File: src/rtl/stage_memory_pkg.sv
`default_nettype none
// +----------------------------------------------------------------------+
// | stage_memory_pkg : memory-stage op codes, exception codes, FSM type  |
// | Revision: 1.0                                                        |
// +----------------------------------------------------------------------+
package stage_memory_pkg;

    localparam int MEM_OP_LEN   = 4;
    localparam int EXC_CODE_LEN = 5;

    localparam logic [MEM_OP_LEN-1:0] MEM_OP_NONE = 4'd0;
    localparam logic [MEM_OP_LEN-1:0] MEM_OP_LW   = 4'd1;
    localparam logic [MEM_OP_LEN-1:0] MEM_OP_LH   = 4'd2;
    localparam logic [MEM_OP_LEN-1:0] MEM_OP_LHU  = 4'd3;
    localparam logic [MEM_OP_LEN-1:0] MEM_OP_LB   = 4'd4;
    localparam logic [MEM_OP_LEN-1:0] MEM_OP_LBU  = 4'd5;
    localparam logic [MEM_OP_LEN-1:0] MEM_OP_SW   = 4'd6;
    localparam logic [MEM_OP_LEN-1:0] MEM_OP_SH   = 4'd7;
    localparam logic [MEM_OP_LEN-1:0] MEM_OP_SB   = 4'd8;

    localparam logic [EXC_CODE_LEN-1:0] EXC_CODE_NONE = 5'd0;
    localparam logic [EXC_CODE_LEN-1:0] EXC_CODE_ADEL = 5'd4;
    localparam logic [EXC_CODE_LEN-1:0] EXC_CODE_ADES = 5'd5;
    localparam logic [EXC_CODE_LEN-1:0] EXC_CODE_DBE  = 5'd7;

    typedef enum logic [1:0] {
        ST_IDLE = 2'd0,
        ST_REQ  = 2'd1,
        ST_DONE = 2'd2
    } mem_state_t;

    function automatic logic is_load(input logic [MEM_OP_LEN-1:0] op);
        return (op == MEM_OP_LW) || (op == MEM_OP_LH) || (op == MEM_OP_LHU) ||
               (op == MEM_OP_LB) || (op == MEM_OP_LBU);
    endfunction

    function automatic logic is_store(input logic [MEM_OP_LEN-1:0] op);
        return (op == MEM_OP_SW) || (op == MEM_OP_SH) || (op == MEM_OP_SB);
    endfunction

endpackage
`default_nettype wire

File: src/rtl/stage_memory_align.sv
`default_nettype none
// +----------------------------------------------------------------------+
// | mem_align : byte-lane steering for stores and extension for loads    |
// | Revision: 1.0                                                        |
// +----------------------------------------------------------------------+
module mem_align
    import stage_memory_pkg::*;
(
    input  logic [MEM_OP_LEN-1:0] st_op,
    input  logic [1:0]            st_lane,
    input  logic [31:0]           store_data,
    output logic [3:0]            be,
    output logic [31:0]           wdata,
    input  logic [MEM_OP_LEN-1:0] ld_op,
    input  logic [1:0]            ld_lane,
    input  logic [31:0]           rdata,
    output logic [31:0]           load_data
);

    logic [31:0] w_shifted;

    always_comb begin
        be    = 4'b1111;
        wdata = store_data;
        case (st_op)
            MEM_OP_SH: begin
                be    = 4'b0011 << st_lane;
                wdata = {2{store_data[15:0]}};
            end
            MEM_OP_SB: begin
                be    = 4'b0001 << st_lane;
                wdata = {4{store_data[7:0]}};
            end
            default: ;
        endcase
    end

    // Bring the addressed lane down to bit 0 before extending.
    always_comb begin
        w_shifted = rdata >> {ld_lane, 3'b000};
        load_data = rdata;
        case (ld_op)
            MEM_OP_LH:  load_data = {{16{w_shifted[15]}}, w_shifted[15:0]};
            MEM_OP_LHU: load_data = {16'h0000, w_shifted[15:0]};
            MEM_OP_LB:  load_data = {{24{w_shifted[7]}}, w_shifted[7:0]};
            MEM_OP_LBU: load_data = {24'h000000, w_shifted[7:0]};
            default:    load_data = rdata;
        endcase
    end

endmodule
`default_nettype wire

File: src/rtl/stage_memory.sv
`default_nettype none
// +----------------------------------------------------------------------+
// | stage_memory : pipeline memory stage, single-outstanding bus master  |
// | Option: MEM_BUS_TIMEOUT_EN adds a 15-cycle bus timeout (EXC DBE).    |
// | Revision: 1.0                                                        |
// +----------------------------------------------------------------------+
module stage_memory
    import stage_memory_pkg::*;
(
    input  logic                    clk,
    input  logic                    reset,
    input  logic [31:0]             addr,
    input  logic [31:0]             store_data,
    input  logic [MEM_OP_LEN-1:0]   mem_op,
    input  logic [EXC_CODE_LEN-1:0] exc_in,
    input  logic                    int_req,
    output logic                    bus_req,
    output logic                    bus_we,
    output logic [31:0]             bus_addr,
    output logic [31:0]             bus_wdata,
    output logic [3:0]              bus_be,
    input  logic                    bus_ack,
    input  logic [31:0]             bus_rdata,
    output logic [31:0]             load_result,
    output logic                    mem_busy,
    output logic [EXC_CODE_LEN-1:0] exc
);

    mem_state_t              r_state;
    mem_state_t              w_next_state;
    logic [31:0]             r_bus_addr;
    logic [31:0]             r_bus_wdata;
    logic [3:0]              r_bus_be;
    logic                    r_bus_we;
    logic [MEM_OP_LEN-1:0]   r_op;
    logic [1:0]              r_lane;
    logic [31:0]             r_load_result;
    logic [3:0]              w_be;
    logic [31:0]             w_wdata;
    logic [31:0]             w_load_data;
    logic                    w_is_load;
    logic                    w_is_store;
    logic                    w_misaligned;
    logic                    w_start;
    logic                    w_tmo_fire;
    logic                    w_tmo_flag;
    logic [EXC_CODE_LEN-1:0] w_local_exc;

    assign w_is_load    = is_load(mem_op);
    assign w_is_store   = is_store(mem_op);
    assign w_misaligned = (((mem_op == MEM_OP_LW) || (mem_op == MEM_OP_SW)) && (addr[1:0] != 2'b00)) ||
                          (((mem_op == MEM_OP_LH) || (mem_op == MEM_OP_LHU) || (mem_op == MEM_OP_SH)) && addr[0]);
    assign w_start      = (r_state == ST_IDLE) && (mem_op != MEM_OP_NONE) &&
                          (exc_in == EXC_CODE_NONE) && !int_req && !w_misaligned;

    mem_align u_align (
        .st_op      (mem_op),
        .st_lane    (addr[1:0]),
        .store_data (store_data),
        .be         (w_be),
        .wdata      (w_wdata),
        .ld_op      (r_op),
        .ld_lane    (r_lane),
        .rdata      (bus_rdata),
        .load_data  (w_load_data)
    );

`ifdef MEM_BUS_TIMEOUT_EN
    localparam logic [3:0] c_TMO_LAST = 4'd14;
    logic [3:0] r_tmo_cnt;
    logic       r_timeout;

    assign w_tmo_fire = (r_state == ST_REQ) && !bus_ack && (r_tmo_cnt == c_TMO_LAST);
    assign w_tmo_flag = r_timeout;

    // Counts REQ cycles; the 15th un-acked one forces the FSM out.
    always_ff @(posedge clk or negedge reset) begin
        if (!reset) begin
            r_tmo_cnt <= 4'd0;
            r_timeout <= 1'b0;
        end else begin
            r_timeout <= w_tmo_fire;
            if (r_state == ST_REQ)
                r_tmo_cnt <= r_tmo_cnt + 4'd1;
            else
                r_tmo_cnt <= 4'd0;
        end
    end
`else
    assign w_tmo_fire = 1'b0;
    assign w_tmo_flag = 1'b0;
`endif

    always_comb begin
        w_next_state = r_state;
        case (r_state)
            ST_IDLE: if (w_start) w_next_state = ST_REQ;
            ST_REQ:  if (bus_ack || w_tmo_fire) w_next_state = ST_DONE;
            ST_DONE: w_next_state = ST_IDLE;
            default: w_next_state = ST_IDLE;
        endcase
    end

    always_comb begin
        w_local_exc = EXC_CODE_NONE;
        if (w_misaligned && w_is_load)
            w_local_exc = EXC_CODE_ADEL;
        else if (w_misaligned && w_is_store)
            w_local_exc = EXC_CODE_ADES;
        else if ((r_state == ST_DONE) && w_tmo_flag)
            w_local_exc = EXC_CODE_DBE;
    end

    always_ff @(posedge clk or negedge reset) begin
        if (!reset) begin
            r_state       <= ST_IDLE;
            r_bus_addr    <= 32'h0;
            r_bus_wdata   <= 32'h0;
            r_bus_be      <= 4'h0;
            r_bus_we      <= 1'b0;
            r_op          <= MEM_OP_NONE;
            r_lane        <= 2'b00;
            r_load_result <= 32'h0;
        end else begin
            r_state <= w_next_state;
            if (w_start) begin
                r_bus_addr  <= {addr[31:2], 2'b00};
                r_bus_wdata <= w_wdata;
                r_bus_be    <= w_be;
                r_bus_we    <= w_is_store;
                r_op        <= mem_op;
                r_lane      <= addr[1:0];
            end
            if ((r_state == ST_REQ) && bus_ack && is_load(r_op))
                r_load_result <= w_load_data;
        end
    end

    assign bus_req     = (r_state == ST_REQ);
    assign bus_we      = r_bus_we;
    assign bus_addr    = r_bus_addr;
    assign bus_wdata   = r_bus_wdata;
    assign bus_be      = r_bus_be;
    assign load_result = r_load_result;
    assign mem_busy    = w_start || (r_state == ST_REQ);
    assign exc         = (exc_in != EXC_CODE_NONE) ? exc_in : w_local_exc;

endmodule
`default_nettype wire

File: config.mk
export PLATFORM = ihp-sg13g2
export DESIGN_NAME = stage_memory
export DESIGN_NICKNAME = d
export VERILOG_FILES = /design/src/rtl/stage_memory_pkg.sv /design/src/rtl/stage_memory_align.sv /design/src/rtl/stage_memory.sv
export SDC_FILE = /design/constraint.sdc
export NUM_CORES = 1
export LEC_CHECK = 0
export ABC_CLOCK_PERIOD_IN_PS = 3700
export BUFFER_PORTS_ARGS = -buffer_cell sg13g2_buf_4
export CORE_MARGIN = 30
export CORE_UTILIZATION = 50
export CTS_BUF_LIST = sg13g2_buf_4
export CTS_CLUSTER_SIZE = 7
export DETAILED_ROUTE_END_ITERATION = 10
export PLACE_DENSITY = 0.82
export SLEW_MARGIN = 20
export SYNTH_ARGS = -nofsm -noshare
export SYNTH_HDL_FRONTEND = slang
export SYNTH_SLANG_ARGS = --single-unit
File: constraint.sdc
create_clock -name clk -period 3.7 [get_ports clk]
set_input_delay 1.11 -clock clk [delete_from_list [all_inputs] [get_ports clk]]
set_output_delay 1.11 -clock clk [all_outputs]
set_load 0.02 [all_outputs]
---- Word level (Yosys, flattened, before mapping) ----
Cells that the tools add are included.
operators by class
  $add $sub $neg .......................... 0
  multipliers ............................. 0
  div/mod/pow operators ................... 0
  order comparisons ....................... 0
  equality and inequality tests ........... 16
  shifts and indexed selects .............. 3
  multiplexer cells ....................... 9
  bitwise gates (word level) .............. 0
  reduce and logical (&&, ||, !) cells .... 33
operators with widths
  kind                                                    number
  one-hot mux 32 bit (4 select lines)                     1
  one-hot mux 32 bit (2 select lines)                     1
  right shift 32 x 5 -> 16 bit                            1
  == test 4 x 3 -> 1 bit (second input constant)          6
  == test 4 x 2 -> 1 bit (second input constant)          4
  logical OR 1 bit                                        15
  logical AND 1 bit                                       10
  two-way mux 5 bit                                       2
  == test 4 x 1 -> 1 bit (second input constant)          2
  one-hot mux 4 bit (2 select lines)                      1
  logical NOT 5 bit                                       1
  nonzero test 5 bit                                      1
  == test 4 bit (second input constant)                   1
  two-way mux 2 bit                                       2
  one-hot mux 2 bit (2 select lines)                      1
  nonzero test 4 bit                                      1
  left shift 1 x 2 -> 4 bit (first input constant)        1
  left shift 2 x 2 -> 4 bit (first input constant)        1
  two-way mux 3 bit                                       1
  == test 2 x 1 -> 1 bit (second input constant)          1
  logical NOT 1 bit                                       2
  logical NOT 2 bit                                       1
  inequality test 2 x 1 -> 1 bit (second input constant)  1
  inequality test 2 bit (second input constant)           1
  2 further kinds                                         2
storage, ports and cells
  register bits ........................... 107
  latch bits .............................. 0
  bits in writable memories ............... 0
  bits in read-only memories .............. 0
  output and inout bits ................... 108
  memories kept ........................... 0

---- Depth between registers and ports, before layout ----
Gate-level depths: netlist of run 1.
  depth in word-level cells ............... 9
  gate-level depth with buffers ........... 8
  depth with buffers taken out ............ 5

---- Modules after synthesis ----
Synthesis of run 1 repeated with hierarchy kept, for this count alone.
unflattened totals
  cells, all modules ...................... 493
  area, all modules ....................... 10304.7 µm²
modules (own cells, without submodules)
  module        instances  cells each  area an instance (µm²)
  stage_memory  1          268         7921.6
  mem_align     1          225         2383.1

---- Worst setup path before layout of run 1 ----
No wires, ideal clock.
  path type ............................... input port to output port
  from .................................... input port addr[1]
  to ...................................... output port mem_busy
  arrival time ............................ 1.966 ns
  data required time ...................... 2.590 ns
  slack ................................... 0.624 ns
  cell stages on the path ................. 7
  path through ............................ buf_2 nand3b_1 a221oi_1 a21oi_2 buf_4 buf_2 or2_1
between the ends
  word-level cells in the longest chain between the ends .. 6
ends and longest elaborated chain
  what                RTL line             source
  start: declaration  stage_memory.sv:12   input logic [31:0] addr,
  nonzero test 2 bit  stage_memory.sv:51   assign w_misaligned = (((mem_op == MEM_OP_LW) || (mem_op == MEM_OP_SW)) && (addr[1:0] != 2'b00)) ||
  logical AND 1 bit   stage_memory.sv:51
  logical OR 1 bit    stage_memory.sv:51
  logical NOT 1 bit   stage_memory.sv:54   (exc_in == EXC_CODE_NONE) && !int_req && !w_misaligned;
  logical AND 1 bit   stage_memory.sv:54
  logical OR 1 bit    stage_memory.sv:145  assign mem_busy = w_start || (r_state == ST_REQ);
  end: declaration    stage_memory.sv:25   output logic mem_busy,
Every way passes these cells.

---- Worst setup path after layout of run 1 ----
  from .................................... input port exc_in[2]
  to ...................................... output port mem_busy
between the ends
  word-level cells in the longest chain between the ends .. 5
ends and longest elaborated chain
  what                            RTL line             source
  start: declaration              stage_memory.sv:15   input logic [EXC_CODE_LEN-1:0] exc_in,
  logical NOT 5 bit               stage_memory.sv:54
  logical AND 1 bit               stage_memory.sv:53   assign w_start = (r_state == ST_IDLE) && (mem_op != MEM_OP_NONE) &&
  logical AND 1 bit (2 in a row)  stage_memory.sv:54
  logical OR 1 bit                stage_memory.sv:145
Every way passes these cells.

==> run_results.csv, run 1 <==
group,metric,value,unit
pwr,powerDensity,228,nW/um^2
layout,nFillCells,792,
clock_network,cts_buffers,17,
floorplanning,ios,217,
yosys,netlist_area,9290,sq um
sta,setup_tns,0,ns
detailed_routing,drc,0,
job,cap_violations,0,
global_route,grt_pass1_vias,4535,
layout,drive_gt1_share,33.1,%
pwr,sw_frac_of_total,21.0,%
pwr,fin_total_pwr,2.88,mW
floorplanning,die_w,196,um
floorplanning,row_count,35,
critical_path,critPathRequiredTime,2.59,ns
floorplanning,initial_core_util,51.7,%
yosys,yosysMostFrequentCell,"dfrbpq_1",
pwr,internal_power,2.28,mW
critical_path,worstPathMaxFanout,8,
sta,maxSlewViolCount,0,
pwr,combPwrFrac,21.4,%
layout,final_cells,713,
global_route,grt_start_max_net_pins,17,
sta,max_freq,0.314,GHz
yosys,ys_types,31,
clock_network,clock_sinks,107,
critical_path,cp-end-kind,"primary output",
yosys,synth.avg_cell_area,20.1,sq um
floorplanning,tap_cells,0,
placed_design,gp_congestion,0.627,
placed_design,place_inst,691,
critical_path,worstSetupPathType,"input port to primary output",
placed_design,dp_hpwl,21800,um
clock_network,cts-root-buf,"buf_4",
yosys,synth_warnings,1,
yosys,seq_area_frac_synth,56.4,%
yosys,synth_ff_type,"dfrbpq_1",
pwr,seqPwrFrac,64.1,%
layout,nNetsFinal,819,
global_route,grt_antenna_before_repair,0,
sta,maxSlewHeadroom,84.4,%
detailed_routing,drt_pass1_iterations,4,
yosys,yosysTopAreaCellShare,56.4,%
detailed_routing,ant_nets,0,
sta,drv_fanout,1,
yosys,synth.area.top_cells,"dfrbpq_1 56%, mux2_1 16%, a21oi_1 4.9%",
yosys,syn-instance-count,463,
critical_path,reg2reg_depth,7,
sta,fin_crit_sh,86.1,%
layout,syn_to_final_growth,36.3,%
sta,rsz0062_at_grt,"no",
detailed_routing,post_drt_wl_per_cell,35.5,um
critical_path,arrival,2.08,ns
detailed_routing,wirelength,25300,um
sta,hold_slack,0.313,ns
critical_path,start_kind,"input port",
min_path,holdPathStages,2,
pwr,p_leak,443,nW
clock_network,clk_latency,0.29,ns
floorplanning,dieArea,38500,sq um
pwr,pwr-share-clk,14.5,%
yosys,yosys-top-cells-count,"107 x dfrbpq_1, 82 x mux2_1, 50 x a21oi_1, 50 x nor2_1, 34 x nand2_1",
sta,setup_viol_count_final,0,
sta,finalHoldViolCount,0,
global_route,grt_pass1_wl,36600,um
pwr,p_sw,0.605,mW
global_route,grt_remaining_overflow,0,
clock_network,cts.path.max_buffers,2,
yosys,synth_seq_cells,107,
sta,worst_pin_slew,0.390,ns
clock_network,clk_pin_slew,0.05,ns
min_path,hp-class,"register to register",
sta,clock_skew,0.00809,ns
run_status,status,"finished, violations left",
run_status,failed_checks,"fanout limit",
global_route,track_usage,8.60,%
floorplanning,coreArea,18000,sq um
yosys,synth.largest_area_cell,"dfrbpq_1",
layout,num_antenna_cells,0,
detailed_routing,dr_total_vias,4232,
placed_design,port_buffers,214,
clock_network,cts_tree,"built",
clock_network,cts.htree.levels,4,
pwr,ir_worst_vdd,3.19,mV
sta,min_period,3.19,ns
detailed_routing,drt_iter0_drc,188,
clock_network,post_cts_resized,0,
layout,fin_area,12700,sq um
clock_network,postCtsSetupBuffers,0,
detailed_routing,via_per_inst,5.94,
placed_design,post_dp_cell_area,12400,sq um
clock_network,holdBufCountCts,0,
floorplanning,die_h,196,um
## stage by stage
stage | worst slack (ns) | utilization (%)
after floorplan | 0.624 | -
after global placement | 0.572 | 68.9
after detailed placement | 0.539 | 68.9
after CTS | 0.540 | 70.5
after global routing | 0.459 | 70.5
final | 0.515 | 70.5
## critical path, stage by stage
cell and delay (ns):
buf_4 0.06, nor4_1 0.28, nand4_1 0.20, a21oi_2 0.20, or2_1 0.12, buf_4 0.10
## layer usage
metal / track usage, % / wire (um) / vias up
Metal4: 0 / 273 / 0
Metal2: 20.1 / 12800 / 1973
Metal3: 14.8 / 12200 / 58
Metal5: 0 / 0 / -
Metal1: - / - / 2201
## sequential cells by signal (all words and copies together), names as in the netlist
name and flops:
bus_wdata 32, bus_we 1, r_lane 2, bus_addr 30
r_state 2, bus_be 4, load_result 32, r_op 4
## logic make-up after synthesis
family                 count (synthesis)  synth area share [%]
multiplexers                          83                  16.4
AND/OR/NAND/NOR                      130                  11.8
buffers and inverters                 46                  4.63
flip-flops                           107                  56.4
AO/OA/AOI/OAI                         96                  10.6
other                                  1                0.0781
## power by group through the flow
stage	logic, mW	registers, mW	clock network (mW)
floorplan	0.198	1.93	0
global placement	0.613	1.86	0
detailed placement	0.625	1.87	0
CTS	0.625	1.85	0.430
global route	0.659	1.86	0.464
finish	0.617	1.85	0.419
## cells in the final DEF (no fill, tap or decap), drive strengths merged, types with 2 or more instances in the layout
master and n:
buf 282, dfrbpq 107, mux2 82, a21oi 51, nor2 50, nand2 35
a22oi 16, inv 13, o21ai 11, a221oi 9, a21o 9, and2 8
and3 8, nor2b 6, nand2b 5, or2 5, nor3 5, nand3b 3
tielo 2, nor4 2
## cell type report
cell class                 count  area, sq um  area share (%)
tie                            2         14.5           0.115
inverter                       8         43.5           0.344
sequential                   107         5240            41.4
timing repair buffer         265         3480            27.5
clock inverter                 5         27.2           0.215
multi-input combinational    309         3610            28.5
clock buffer                  17          247            1.95
## worst paths after layout
check	end	start	slack, ns
hold / removal	bus_wdata[30]	bus_wdata[30]	0.31
min in group asynchronous	bus_wdata[26]	reset	1.03
setup reg to reg	bus_addr[17]	r_state[1]	2.00
setup / recovery	mem_busy	exc_in[2]	0.51
max in group asynchronous	r_lane[0]	reset	1.93
hold reg to reg	bus_wdata[30]	bus_wdata[30]	0.31
(Power assumes the default switching activity.)
==> inputs of run 2 (changes only) <==
--- a/config.mk
+++ b/config.mk
@@ -9,7 +9,6 @@
 export BUFFER_PORTS_ARGS = -buffer_cell sg13g2_buf_4
 export CORE_MARGIN = 30
 export CORE_UTILIZATION = 50
-export CTS_BUF_LIST = sg13g2_buf_4
 export CTS_CLUSTER_SIZE = 7
 export DETAILED_ROUTE_END_ITERATION = 10
 export PLACE_DENSITY = 0.82
==> run_results.csv, run 2 (synthesized netlist as in run 1, its figures left out) <==
group,metric,value,unit
critical_path,critPathMaxStageDelay,0.29,ns
clock_network,cts_tree,"built",
clock_network,clock_sinks,107,
placed_design,place_inst,691,
floorplanning,row_count,35,
clock_network,clk_pin_slew,0.04,ns
detailed_routing,drc,0,
run_status,status,"finished, violations left",
detailed_routing,dr_wl_metal3,12200,um
sta,worst_pin_slew,0.390,ns
floorplanning,die_w,196,um
layout,final_cells,713,
detailed_routing,dr_total_vias,4235,
sta,rsz0062_at_grt,"no",
floorplanning,ios,217,
sta,maxSlewViolCount,0,
sta,setup_tns,0,ns
pwr,ir_worst_vdd,4.10,mV
run_status,failed_checks,"fanout limit",
placed_design,dpl_worst_slack,0.539,ns
sta,finalHoldViolCount,0,
layout,drive_gt1_share,33.1,%
sta,drv_fanout,1,
critical_path,worstPathMaxFanout,8,
clock_network,holdBufCountCts,0,
global_route,grt_pass1_wl,36700,um
min_path,hp-class,"register to register",
floorplanning,initial_core_util,51.7,%
layout,final_common_cell,"buf_4",
global_route,grt_pass1_vias,4549,
detailed_routing,post_drt_wl_per_cell,35.5,um
clock_network,post_cts_resized,0,
floorplanning,tap_cells,0,
layout,nNetsFinal,819,
detailed_routing,via_per_inst,5.94,
global_route,grt_start_max_net_pins,17,
critical_path,cp_cell_sequence,"buf_4 -> nor4_1 -> nand4_1 -> a21oi_2 -> or2_1 -> buf_4",
placed_design,port_buffers,214,
clock_network,clk_latency,0.33,ns
critical_path,slowest_stage,"nor4_1",
clock_network,cts-root-buf,"buf_4",
clock_network,cts.path.max_buffers,2,
critical_path,cp_top_family,"simple AND/OR/NAND/NOR gates",
global_route,grt_remaining_overflow,0,
pwr,p_leak,438,nW
sta,min_period,3.20,ns
clock_network,cts_buffers,17,
floorplanning,coreArea,18000,sq um
critical_path,worstSetupPathType,"input port to primary output",
floorplanning,die_h,196,um
layout,layout_common_cells,"215 x buf_4, 107 x dfrbpq_1, 82 x mux2_1",
detailed_routing,wirelength,25300,um
job,cap_violations,0,
detailed_routing,drt_pass1_iterations,4,
global_route,track_usage,8.63,%
detailed_routing,wl_metal4,360,um
sta,fin_crit_sh,86.4,%
clock_network,cts.htree.levels,4,
layout,nFillCells,785,
critical_path,arrival,2.09,ns
layout,num_antenna_cells,0,
floorplanning,dieArea,38500,sq um
detailed_routing,drt_iter0_drc,198,
sta,setup_viol_count_final,0,
pwr,powerDensity,240,nW/um^2
sta,setup_slack,0.501,ns
clock_network,postCtsSetupBuffers,0,
critical_path,cp_num_buf_inv,2,
critical_path,cp-end-kind,"primary output",
placed_design,gp_congestion,0.627,
critical_path,start_kind,"input port",
layout,syn_to_final_growth,37.9,%
detailed_routing,wl_metal2,12700,um
sta,max_freq,0.313,GHz
placed_design,dp_hpwl,21800,um
sta,maxSlewHeadroom,84.4,%
global_route,grt_antenna_before_repair,0,
detailed_routing,ant_nets,0,
sta,clock_skew,0.00374,ns
critical_path,crit_path_frequent_cell,"buf_4",
critical_path,critPathRequiredTime,2.59,ns
[run 2: through the flow]
| stage | total power, mW | hold slack (ns) | cell area, sq um | utilization (%) |
|---|---|---|---|---|
| 2_1_floorplan | 2.13 | 0.317 | 9300 | - |
| 3_3_place_gp | 2.48 | 0.297 | 12400 | 68.9 |
| 3_5_place_dp | 2.49 | 0.297 | 12400 | 68.9 |
| 4_1_cts | 3.10 | 0.312 | 12800 | 71.3 |
| 5_1_grt | 3.18 | 0.321 | 12800 | 71.3 |
| 6_report | 3.07 | 0.310 | 12800 | 71.3 |
[run 2: path summary, 6_finish.rpt]
path | from | end | slack (ns) | cells past startpoint
max in group asynchronous | reset | r_lane[0] | 1.98 | 4
hold / removal | load_result[8] | load_result[8] | 0.31 | 2
hold reg to reg | load_result[8] | load_result[8] | 0.31 | 2
setup / recovery | exc_in[2] | mem_busy | 0.50 | 6
setup reg to reg | r_state[1] | bus_addr[17] | 1.99 | 7
min in group asynchronous | reset | bus_wdata[26] | 0.99 | 1
[run 2: area by class of cell]
| cell class | instances | area [sq um] | share of cell area (%) |
|---|---|---|---|
| Clock buffer | 17 | 392 | 3.06 |
| Clock inverter | 5 | 27.2 | 0.212 |
| Inverter | 8 | 43.5 | 0.340 |
| Multi-Input combinational cell | 309 | 3610 | 28.2 |
| Sequential cell | 107 | 5240 | 40.9 |
| Tie cell | 2 | 14.5 | 0.113 |
| Timing Repair Buffer | 265 | 3480 | 27.2 |
[run 2: worst reg2reg max path, delay by kind of cell, from the launching register on]
kind / cells / stage delay [ns]
muxes: 1 / 0.21
and+or+nand+nor: 2 / 0.30
DFF: 1 / 0.18
buffers and inverters: 3 / 0.70
AOI/OAI and AO/OA: 1 / 0.20
[run 2: where the power goes]
| group | switching [mW] | total, mW | internal [mW] |
|---|---|---|---|
| clock network | 0.274 | 0.605 | 0.330 |
| registers | 0.0709 | 1.85 | 1.78 |
| logic | 0.289 | 0.617 | 0.328 |
[run 2: metal layers]
layer | share of wire (%) | global-route usage, % | vias up
Metal5 | 0 | 0 | -
Metal1 | - | - | 2200
Metal4 | 1.4 | 0 | 0
Metal2 | 50 | 20.3 | 1955
Metal3 | 48 | 14.8 | 80
